==> src/rtl/vesp1_boot_loader.sv <==
// Program loader for vesp1_risc: zeroes program memory, then writes a header-framed byte stream
// into word memory while holding the CPU in reset until the load completes.
module vesp1_boot_loader #(
   parameter int unsigned WORD_SIZE    = 16,
   parameter int unsigned ADDRESS_SIZE = 12,
   parameter int unsigned MEM_DEPTH    = 256,
   parameter int unsigned CLEAR_WORDS  = 256
) (
   input  logic                    i_clk,
   input  logic                    i_rst,
   input  logic                    i_in_valid,
   input  logic [7:0]              i_in_data,
   output logic                    o_in_ready,
   output logic                    o_mem_we,
   output logic [ADDRESS_SIZE-1:0] o_mem_addr,
   output logic [WORD_SIZE-1:0]    o_mem_wdata,
   output logic                    o_cpu_rst,
   output logic                    o_done,
   output logic                    o_error
);

   typedef enum logic [3:0] {
      StClear,
      StHdrAHi,
      StHdrALo,
      StHdrNHi,
      StHdrNLo,
      StCheck,
      StDataHi,
      StDataLo,
      StWrite,
      StRun,
      StErr
   } state_t;

   // Bound check is done wide enough that start + count can never wrap.
   localparam int unsigned SUM_W = ADDRESS_SIZE + 5;
   localparam logic [SUM_W-1:0] MEM_LIMIT = SUM_W'(MEM_DEPTH);
   localparam logic [ADDRESS_SIZE-1:0] LAST_CLR = ADDRESS_SIZE'(CLEAR_WORDS - 1);
   localparam state_t RESET_STATE = (CLEAR_WORDS == 0) ? StHdrAHi : StClear;

   state_t                  r_state;
   logic [ADDRESS_SIZE-1:0] r_addr;
   logic [15:0]             r_rem;
   logic [7:0]              r_byte;

   logic                    w_accept;
   logic [SUM_W-1:0]        w_end_sum;

   assign w_accept  = i_in_valid & o_in_ready;
   assign w_end_sum = SUM_W'(r_addr) + SUM_W'(r_rem);

   always_ff @(posedge i_clk) begin
      if (!i_rst) begin
         r_state     <= RESET_STATE;
         r_addr      <= '0;
         r_rem       <= '0;
         r_byte      <= '0;
         o_in_ready  <= 1'b0;
         o_mem_we    <= 1'b0;
         o_mem_addr  <= '0;
         o_mem_wdata <= '0;
         o_cpu_rst   <= 1'b0;
         o_done      <= 1'b0;
         o_error     <= 1'b0;
      end else begin
         o_mem_we <= 1'b0;
         unique case (r_state)
            StClear: begin
               o_mem_we    <= 1'b1;
               o_mem_addr  <= r_addr;
               o_mem_wdata <= '0;
               if (r_addr == LAST_CLR) begin
                  r_addr  <= '0;
                  r_state <= StHdrAHi;
               end else begin
                  r_addr <= r_addr + 1'b1;
               end
            end
            StHdrAHi: begin
               // Ready is raised on the first cycle here, so nothing is taken before it shows.
               o_in_ready <= 1'b1;
               if (w_accept) begin
                  r_byte  <= i_in_data;
                  r_state <= StHdrALo;
               end
            end
            StHdrALo: begin
               if (w_accept) begin
                  r_addr  <= ADDRESS_SIZE'({r_byte, i_in_data});
                  r_state <= StHdrNHi;
               end
            end
            StHdrNHi: begin
               if (w_accept) begin
                  r_byte  <= i_in_data;
                  r_state <= StHdrNLo;
               end
            end
            StHdrNLo: begin
               if (w_accept) begin
                  r_rem      <= {r_byte, i_in_data};
                  o_in_ready <= 1'b0;
                  r_state    <= StCheck;
               end
            end
            StCheck: begin
               if (r_rem == 16'd0) begin
                  o_cpu_rst <= 1'b1;
                  o_done    <= 1'b1;
                  r_state   <= StRun;
               end else if (w_end_sum > MEM_LIMIT) begin
                  o_error <= 1'b1;
                  r_state <= StErr;
               end else begin
                  o_in_ready <= 1'b1;
                  r_state    <= StDataHi;
               end
            end
            StDataHi: begin
               if (w_accept) begin
                  r_byte  <= i_in_data;
                  r_state <= StDataLo;
               end
            end
            StDataLo: begin
               if (w_accept) begin
                  o_in_ready  <= 1'b0;
                  o_mem_we    <= 1'b1;
                  o_mem_addr  <= r_addr;
                  o_mem_wdata <= WORD_SIZE'({r_byte, i_in_data});
                  r_state     <= StWrite;
               end
            end
            StWrite: begin
               r_addr <= r_addr + 1'b1;
               r_rem  <= r_rem - 1'b1;
               if (r_rem == 16'd1) begin
                  o_cpu_rst <= 1'b1;
                  o_done    <= 1'b1;
                  r_state   <= StRun;
               end else begin
                  o_in_ready <= 1'b1;
                  r_state    <= StDataHi;
               end
            end
            StRun: begin
               o_in_ready <= 1'b0;
            end
            StErr: begin
               o_in_ready <= 1'b0;
            end
            default: begin
               o_in_ready <= 1'b0;
               o_error    <= 1'b1;
               r_state    <= StErr;
            end
         endcase
      end
   end

endmodule

==> config.mk <==
export PLATFORM = ihp-sg13g2
export DESIGN_NAME = vesp1_boot_loader
export DESIGN_NICKNAME = d
export VERILOG_FILES = /design/src/rtl/vesp1_boot_loader.sv
export SDC_FILE = /design/constraint.sdc
export NUM_CORES = 1
export LEC_CHECK = 0
export ABC_AREA = 0
export ABC_CLOCK_PERIOD_IN_PS = 4900
export BUFFER_PORTS_ARGS = -buffer_cell sg13g2_buf_2
export CORE_ASPECT_RATIO = 1.1
export CORE_UTILIZATION = 65
export CTS_CLUSTER_DIAMETER = 30
export DETAILED_ROUTE_END_ITERATION = 16
export PLACE_DENSITY = 0.88
export SYNTH_ARGS = -nofsm -noshare
export SYNTH_HDL_FRONTEND = slang
export SYNTH_SLANG_ARGS = --single-unit
export TNS_END_PERCENT = 30
==> constraint.sdc <==
create_clock -name i_clk -period 4.9 [get_ports i_clk]
set_input_delay 0.245 -clock i_clk [delete_from_list [all_inputs] [get_ports i_clk]]
set_output_delay 0.245 -clock i_clk [all_outputs]
set_load 0.02 [all_outputs]
# Word-level counts from Yosys, hierarchy flattened
# Index checks and enable logic that the tools add are counted.
# totals
regBits,72
inputBits,11
out_inout_bits,33
elab_cells,95
# classes
add_sub_neg,3
order_cmp,1
eq_ne,26
mux,32
n_bitwise,4
n_reduce_logical,19
# ops
operator,count
$pmux W16 S2,2
$mux W4,10
$pmux W4 S10,1
$mux W12,3
$pmux W12 S3,1
$ne A2 B2 Y1 const B,13
$pmux W12 S2,1
$add A12 B16 Y17,1
$gt A17 B9 Y1 const B,1
$eq A16 B1 Y1 const B,1
$eq A4 B3 Y1 const B,4
$logic_not A16 Y1,1
$mux W16,1
$sub A16 B1 Y16 const B,1
$add A12 B1 Y12 const B,1
$eq A12 B8 Y1 const B,1
$eq A4 B4 Y1 const B,3
$reduce_or A10 Y1,1
$mux W1,9
$eq A4 B2 Y1 const B,2
$reduce_and A2 Y1,4
$reduce_and A8 Y1,1
$pmux W1 S2,3
$reduce_and A3 Y1,2
12 further kinds,17

# Depth between registers and ports, before layout
# Gate-level depths: netlist (run 1).
# logic_depth
ltp_word,5
depth_mapped,13
mapped_depth_nobuf,10

# Least setup slack after synthesis (run 1)
# OpenSTA, ideal clock, no wires.
# synth_path
path_type,reg-to-reg
from,register r_addr[0]
to,register o_in_ready
setup_ns,0.122
t_arrival_ns,1.878
slack_ns,2.900
stages_incl_launch_ff,14
path_buffers,3
path_cell_list,dfrbpq_1 buf_16 and2_1 a221oi_1 buf_2 o21ai_1 buf_4 a221oi_1 nand3b_1 a221oi_1 o21ai_1 or4_1 o21ai_1 mux2_1
# synth_between
elab_chain_cells,4
# synth_lines
element,line,source
start: declaration,43,logic [ADDRESS_SIZE-1:0] r_addr;
start signal: assignment,77,r_addr <= r_addr + 1'b1;
start signal: assignment,90,"r_addr <= ADDRESS_SIZE'({r_byte, i_in_data});"
start signal: assignment,136,r_addr <= r_addr + 1'b1;
$add A12 B16 Y17,51,assign w_end_sum = SUM_W'(r_addr) + SUM_W'(r_rem);
$gt A17 B9 Y1,112,end else if (w_end_sum > MEM_LIMIT) begin
$ne A2 B2 Y1 (no source line),n/a,
$reduce_and A5 Y1 (no source line),n/a,
end signal: assignment,59,o_in_ready <= 1'b0;
end signal: assignment,116,o_in_ready <= 1'b1;
end signal: assignment,128,o_in_ready <= 1'b0;
end: declaration,13,"output logic o_in_ready,"
# Every way passes these cells.
# A chain may end at the register's enable or synchronous reset.

# Final worst setup path (run 1)
# layout_path
from,register r_rem[1]
to,register o_in_ready
# layout_between
elab_chain_cells,4
word_cells_on_any_way,8
# layout_lines
element,line,source
start: declaration,44,logic [15:0] r_rem;
start signal: assignment,102,"r_rem <= {r_byte, i_in_data};"
start signal: assignment,137,r_rem <= r_rem - 1'b1;
$add A12 B16 Y17,51,
$gt A17 B9 Y1,112,
$ne A2 B2 Y1 (no source line),n/a,
$reduce_and A5 Y1 (no source line) *,n/a,
# Every way passes the cells marked *; elsewhere a longest branch is shown, timed or not.

==> results of run 1 <==
==> cells by family (layout without fill, tap and decap cells) <==
group | after synthesis | in the layout
xor gates and xnor gates | 9 | 9
buffers and inverters | 94 | 147
and+or+nand+nor | 233 | 233
AOI/OAI and AO/OA | 182 | 182
other | 1 | 72
muxes | 4 | 4
DFF | 72 | 72
==> synth_stat cells <==
library cell  instances
a21o_1                3
a21oi_1              60
a221oi_1             12
a22oi_1              41
and2_1               21
and3_1                3
and4_1                1
buf_1                48
buf_16                1
buf_2                 3
buf_4                 2
buf_8                 3
dfrbpq_1             72
inv_1                37
mux2_1                4
nand2_1              59
nand2b_1             22
nand3_1              15
nand3b_1              4
nand4_1               9
nor2_1               54
nor2b_1               8
nor3_1               18
nor4_1               10
o21ai_1              66
or2_1                 4
or3_1                 1
or4_1                 4
tiehi                 1
xnor2_1               6
xor2_1                3
==> power groups by stage <==
stage | clock network [W] | logic (W) | registers [W]
6_report | 0.000419 | 0.000785 | 0.00101
4_1_cts | 0.000426 | 0.000767 | 0.00101
3_5_place_dp | 0 | 0.000760 | 0.00102
5_1_grt | 0.000452 | 0.000872 | 0.00102
2_1_floorplan | 0 | 0.000643 | 0.000975
3_3_place_gp | 0 | 0.000732 | 0.00101
==> flip-flops by register name (all words and copies together) (netlist names) <==
signal	cells
r_rem	16
o_done	1
r_byte	8
r_addr	12
r_state	4
o_mem_addr	12
o_mem_we	1
o_mem_wdata	16
o_in_ready	1
o_error	1
==> stage by stage <==
stage          power, W  instances  setup WS [ns]  cell area, um2
3_5_place_dp    0.00178        694           2.50            8950
2_1_floorplan   0.00162        666           2.90            8780
5_1_grt         0.00235        719           2.17            9390
6_report        0.00222        719           2.41            9390
3_3_place_gp    0.00174        694           2.64            8950
4_1_cts         0.00220        719           2.47            9390
==> tightest hold or removal path: cells and delay by family <==
family,cells,cell delay [ns]
AO/OA/AOI/OAI,1,0.05
buffers and inverters,1,0.08
AND/OR/NAND/NOR,1,0.04
==> layout make-up <==
class                   instances  area [um2]  area share (%)
tie cells                      72         523            5.57
clock buffers                  17         392            4.18
clock inverters                 8        43.5           0.464
inverters                      37         201            2.15
repair buffers                 85         695            7.40
flip-flops and latches         72        3530            37.6
multi-input cells             428        4000            42.7
==> per-layer routing <==
layer | global-route usage, % | up-vias
Metal5 | 0 | -
Metal4 | 0.475 | 3
Metal3 | 15.4 | 268
Metal2 | 29.9 | 2054
Metal1 | - | 2296
==> how the worst max path moves through the flow <==
stage,start,end
detailed placement,r_rem[1],o_in_ready
global route,r_rem[1],o_in_ready
global placement,r_rem[1],o_in_ready
finish,r_rem[1],o_in_ready
CTS,r_rem[1],o_in_ready
floorplan,r_addr[0],o_in_ready
==> results.tsv, run 1 <==
stage	metric	value	unit
outcome	status	finished, violations left	
outcome	failing checks	fanout limit	
sta	fmax	402	MHz
floorplan	Top Ports	44	
drt	WL Metal2	8680	um
layout	area grow syn2layout	13.6	%
place	GP Congestion	0.480	
global_route	grt ovf	0	
yosys	post-synthesis sequential area ratio	42.7	%
worst_setup_path	Crit Reg-Reg Endpoint	o_in_ready	
worst_setup_path	Slowest-stage cell, CP	a221oi_1	
worst_hold_path	hold wc startpoint	i_in_data[1]	
yosys	post-synthesis compound-gate area fraction	21.8	%
power_and_ir_drop	Comb power frac	35.4	%
sta	TNS Setup	0	ns
clock_tree	Max Buffers Root-to-Sink	2	
yosys	Synth cell types	31	
floorplan	Die W	142	um
yosys	Synth area leaders	dfrbpq_1, o21ai_1, a21oi_1	
global_route	global-route wire length before repair	27800	um
place	post-DP HPWL	12900	um
yosys	Avg Cell Area, Syn	13.9	um2
sta	Slew Limit Headroom	79.0	%
worst_setup_path	worst reg2reg startpoint	r_rem[1]	
floorplan	Placement Rows	30	
clock_tree	quantity of gates resized following cts	0	
worst_setup_path	Buf/Inv on CP	0	
yosys	combinational family with the most area after synthesis	simple AND/OR/NAND/NOR gates	
worst_setup_path	Worst setup EP type	flip-flop	
yosys	largest area contributor in the netlist	dfrbpq_1	
sta	minimum clock period after layout	2.49	ns
drt	Metal4 wire length	1380	um
power_and_ir_drop	sw frac	34.6	%
sta	final hold slack	0.121	ns
sta	final period utilization	50.8	%
power_and_ir_drop	Pwr Density	236	nW/um2
worst_setup_path	FF-to-FF setup slack	2.41	ns
layout	Filler Cell Count	536	
power_and_ir_drop	switching power	0.000767	W
worst_setup_path	worst r2r path cells	10	
clock_tree	hold_buf cts	0	
sta	Setup violations, final	0	
drt	WL Metal3	6760	um
global_route	vias in the first global route	4407	
drt	vias per cell	6.43	
power_and_ir_drop	Reg power frac	45.7	%
global_route	largest net degree at the start of global routing	17	
worst_hold_path	Hold EP	r_byte[1]	
job	max capacitance violation total	0	
drt	Detailed Route Iter0 Violations	483	
worst_setup_path	WS Path Type	reg2reg	
yosys	simple-gate share of the synthesized area	24.2	%
sta	max-fanout violation count	1	
yosys	post-synth top area share	42.7	%
drt	vias	4621	
drt	drt wl/cell	23.4	um
yosys	mux cell area share after synthesis	0.879	%
clock_tree	CTS tree	built	
floorplan	placeable core area	12100	um2
worst_setup_path	Critical Path AT	2.70	ns
worst_hold_path	HP Class	in2reg	
power_and_ir_drop	Leakage Power	222	nW
power_and_ir_drop	VDD IR max	2.49	mV
layout	fin util	77.3	%
sta	unrepaired setup endpoints after global routing	false	
drt	DRC	0	
drt	Post-DRT Antenna Nets	0	
yosys	Syn Inst Count	595	
clock_tree	cts bufs inserted	17	
drt	TritonRoute pass-1 iters	5	
worst_setup_path	stages on the worst setup path	10	
sta	Least-Margin Pin Slew	0.525	ns
yosys	Syn. warnings	1	
clock_tree	H-tree levels	4	
sta	skew final	0.00716	ns
floorplan	Starting Density	68.1	%
worst_setup_path	Crit Path Max Fanout	8	
clock_tree	clk root buf	buf_4	
power_and_ir_drop	clock share of power	18.9	%
worst_setup_path	CP max stage delay	0.33	ns
clock_tree	Clk Latency, worst-skew pair	0.34	ns
layout	number of inserted diodes	0	
yosys	#FFs+latches synth	72	
sta	Slew Limit Fails	0	
power_and_ir_drop	Cell Int Power	0.00145	W
layout	most frequent cells in the layout	dfrbpq_1, tiehi, o21ai_1	
global_route	initial antenna violation count	0	
clock_tree	post-CTS setup buffer count	0	
yosys	Post-Synthesis Cell Area	8260	um2
global_route	gr usage total	11.1	%
yosys	XOR/XNOR Fraction of Synth Area	1.58	%
worst_hold_path	Hold Crit Depth	3	
floorplan	die area	21800	um2
clock_tree	CTS clk-pin slew, worst paths	0.03	ns
layout	share of cells above drive strength 1	8.34	%
layout	# nets final	724	
sta	Final Hold Viols	0	
floorplan	die height	153	um
drt	WL final	16800	um
worst_setup_path	critical path's top delay family	compound AO/OA/AOI/OAI gates	
floorplan	number of well taps	0	
worst_setup_path	Startpoint Class	flip-flop	
place	port bufs	43	
clock_tree	clock sink total	72	
worst_setup_path	worst path cell trace	or2_1, a221oi_1, o21ai_1, a221oi_1, a22oi_1, nor4_1, nand2b_1, nand4_1, o21ai_1, mux2_1	
worst_setup_path	CP Data Required Time	5.12	ns
drt	Max Used Layer	Metal5	
Note: power is estimated with default switching activity, not from simulation.
==> inputs of run 2 (changes only) <==
ABC_AREA = 1   (was 0)
ABC_CLOCK_PERIOD_IN_PS = 2100   (was 4900)
CORE_UTILIZATION = 54   (was 65)
PLACE_DENSITY = 0.78   (was 0.88)
clock period = 2.1 ns   (was 4.9 ns; I/O delays follow)
==> results.tsv, run 2 <==
stage	metric	value	unit
sta	skew final	0.00633	ns
outcome	failing checks	fanout limit	
layout	number of inserted diodes	0	
global_route	grt ovf	0	
yosys	top-count cell post-synth	nand2_1	
sta	unrepaired setup endpoints after global routing	false	
drt	drt wl/cell	21.5	um
layout	most common cell after layout, fill and taps aside	nand2_1	
clock_tree	quantity of gates resized following cts	0	
global_route	vias in the first global route	3982	
floorplan	Die W	149	um
worst_setup_path	Slowest-stage cell, CP	dfrbpq_1	
layout	# nets final	720	
layout	share of cells above drive strength 1	14.0	%
place	GP Congestion	0.481	
place	Placed Area	8610	um2
job	max capacitance violation total	0	
power_and_ir_drop	switching power	0.000451	W
place	pre-CTS setup slack	0.423	ns
sta	Slew Limit Fails	0	
yosys	Syn. warnings	1	
worst_hold_path	HP Class	in2reg	
worst_setup_path	FF-to-FF setup slack	0.35	ns
power_and_ir_drop	VDD IR max	4.31	mV
layout	area occupied by multi-input gates	3460	um2
clock_tree	CTS tree	built	
clock_tree	clock sink total	72	
yosys	#FFs+latches synth	72	
worst_setup_path	Buf/Inv on CP	0	
drt	vias	4145	
drt	WL final	15400	um
clock_tree	Max Buffers Root-to-Sink	2	
global_route	gr usage total	9.10	%
sta	final period utilization	83.2	%
worst_setup_path	Worst setup EP type	flip-flop	
worst_setup_path	stages on the worst setup path	18	
layout	area grow syn2layout	18.0	%
worst_setup_path	Critical Path AT	1.96	ns
worst_setup_path	critical path endpoint	o_in_ready	
power_and_ir_drop	Pwr Density	321	nW/um2
worst_setup_path	Crit Path Max Fanout	6	
yosys	Syn Inst Count	566	
sta	Slew Limit Headroom	85.2	%
power_and_ir_drop	Cell Int Power	0.00247	W
drt	Detailed Route Iter0 Violations	308	
worst_setup_path	WS Path Type	reg2reg	
drt	vias per cell	5.80	
yosys	largest area contributor in the netlist	dfrbpq_1	
layout	Seq. cell area	3530	um2
power_and_ir_drop	clock share of power	33.3	%
floorplan	Top Ports	44	
worst_setup_path	Crit Reg-Reg Endpoint	o_in_ready	
yosys	Synth area leaders	dfrbpq_1, nand2_1, o21ai_1	
sta	max-fanout violation count	1	
global_route	initial antenna violation count	0	
floorplan	die area	23900	um2
sta	final hold slack	0.0174	ns
drt	Post-DRT Antenna Nets	0	
drt	TritonRoute pass-1 iters	5	
floorplan	Placement Rows	32	
floorplan	number of well taps	0	
clock_tree	clk root buf	buf_4	
power_and_ir_drop	Leakage Power	331	nW
sta	Final Hold Viols	0	
clock_tree	H-tree levels	4	
sta	fin worst setup slack	0.352	ns
floorplan	die height	160	um
power_and_ir_drop	Comb power frac	2.8	%
layout	post-route design area	9090	um2
global_route	largest net degree at the start of global routing	17	
worst_setup_path	worst path cell trace	nand2b_2, a21oi_2, nand2_2, nand3_1, nand3_1, nand3_1, nand2_1, nand2_2, nand2_2, nand3_1, nand2_1, nor2b_1, nor2_2, nand3_1, nand2_2, nand2_2, nand2b_2, nor2b_2	
worst_setup_path	worst r2r path cells	18	
worst_setup_path	critical path's top delay family	simple AND/OR/NAND/NOR gates	
floorplan	Starting Density	56.2	%
yosys	Post-Synthesis Cell Area	7700	um2
worst_setup_path	worst reg2reg startpoint	r_rem[1]	
power_and_ir_drop	Reg power frac	63.8	%
outcome	status	finished, violations left	
yosys	post-synth top area share	45.8	%
worst_setup_path	CP max stage delay	0.24	ns
sta	TNS Setup	0	ns
clock_tree	Clk Latency, worst-skew pair	0.33	ns
worst_setup_path	crit path launch	r_rem[1]	
yosys	commonest cells in the netlist	nand2_1, inv_1, dfrbpq_1	
sta	Least-Margin Pin Slew	0.372	ns
worst_setup_path	Startpoint Class	flip-flop	
floorplan	placeable core area	13700	um2
yosys	post-synthesis sequential area ratio	45.8	%
place	post-DP HPWL	12400	um
sta	Setup violations, final	0	
drt	DRC	0	
yosys	Avg Cell Area, Syn	13.6	um2
layout	most frequent cells in the layout	nand2_1, inv_1, dfrbpq_1, tiehi, o21ai_1	
yosys	Synth cell types	31	
global_route	global-route wire length before repair	25000	um
layout	Filler Cell Count	708	
clock_tree	CTS clk-pin slew, worst paths	0.03	ns
layout	Top Registers	o_mem_wdata: 16 flops, r_rem: 16 flops	
sta	minimum clock period after layout	1.75	ns
yosys	Main synth FF type	dfrbpq_1	
power_and_ir_drop	sw frac	15.4	%
clock_tree	cts bufs inserted	17	
sta	fmax	572	MHz
place	port bufs	43	
worst_setup_path	CP Data Required Time	2.31	ns
==> run 2: changes by cell type in the layout (fill, tap and decap cells not counted), moves of 8 or more <==
cell | before | now
a22oi_1 | 41 | 7
nand2_1 | 59 | 96
and2_1 | 21 | 0
nand4_1 | 9 | 1
nand2_2 | 0 | 16
nand2b_1 | 22 | 7
nor2_1 | 54 | 45
nand3_1 | 15 | 34
buf_1 | 42 | 32
a21oi_1 | 60 | 51
nor3_1 | 18 | 8
inv_1 | 45 | 88
==> run 2: worst reg2reg max path: cells and delay by family, from the launching register on <==
family / cells / stage delay (ns)
AOI/OAI and AO/OA: 1 / 0.09
and+or+nand+nor: 17 / 1.30
DFF: 1 / 0.24
==> run 2: routing by layer <==
metal | GRT usage [%] | routed length (um) | part of all wire [%]
Metal3 | 12.8 | 6000 | 39
Metal5 | 0 | 33 | 0.21
Metal4 | 0.377 | 991 | 6.4
Metal2 | 24.5 | 8360 | 54
==> run 2: what timing repair did <==
item | 4_1_cts | 5_1_grt
hold buffers | 3 | 0
endpoints found under the hold margin | 5 | 0
endpoints found under the setup margin | 0 | 0
setup buffers | 0 | 0
==> run 2: cells by family after synthesis <==
| logic type | after synthesis | synth area share, % |
|---|---|---|
| buffers and inverters | 111 | 9.26 |
| DFF | 72 | 45.8 |
| and+or+nand+nor | 232 | 25.4 |
| other | 1 | 0.0942 |
| AOI/OAI and AO/OA | 145 | 18.5 |
| xor gates and xnor gates | 5 | 0.942 |
==> run 2: worst min path at each step <==
stage                         startpoint              to  slack, ns  cells past startpoint
after floorplan             i_in_data[0]        r_rem[0]       0.21                      2
after global placement    o_mem_wdata[0]  o_mem_wdata[0]       0.28                      2
after detailed placement  o_mem_wdata[9]  o_mem_wdata[9]       0.29                      2
after CTS                   i_in_data[2]  o_mem_wdata[2]      0.005                      3
after global routing        i_in_data[2]  o_mem_wdata[2]      0.006                      3
final                       i_in_data[4]  o_mem_wdata[4]       0.02                      3
==> run 2: cell type report <==
type	count	area share (%)
Multi-Input combinational cell	382	38.0
Clock buffer	17	4.31
Clock inverter	8	0.479
Inverter	85	5.19
Timing Repair Buffer	79	7.48
Tie cell	72	5.75
Sequential cell	72	38.8
==> run 2: stage by stage <==
step                      instances  power [W]  utilization, %
after floorplan                 637    0.00193               -
after global placement          687    0.00196            62.8
after detailed placement        687    0.00196            62.8
after CTS                       715    0.00294            66.4
after global routing            715    0.00301            66.4
final                           715    0.00292            66.4
==> run 2: power groups by stage <==
| stage | Clock (W) | Sequential [W] | Combinational (W) |
|---|---|---|---|
| final | 0.000973 | 0.00187 | 0.0000827 |
| after global routing | 0.00105 | 0.00186 | 0.0000936 |
| after CTS | 0.000995 | 0.00186 | 0.0000796 |
| after detailed placement | 0 | 0.00188 | 0.0000760 |
| after global placement | 0 | 0.00188 | 0.0000746 |
| after floorplan | 0 | 0.00189 | 0.0000479 |
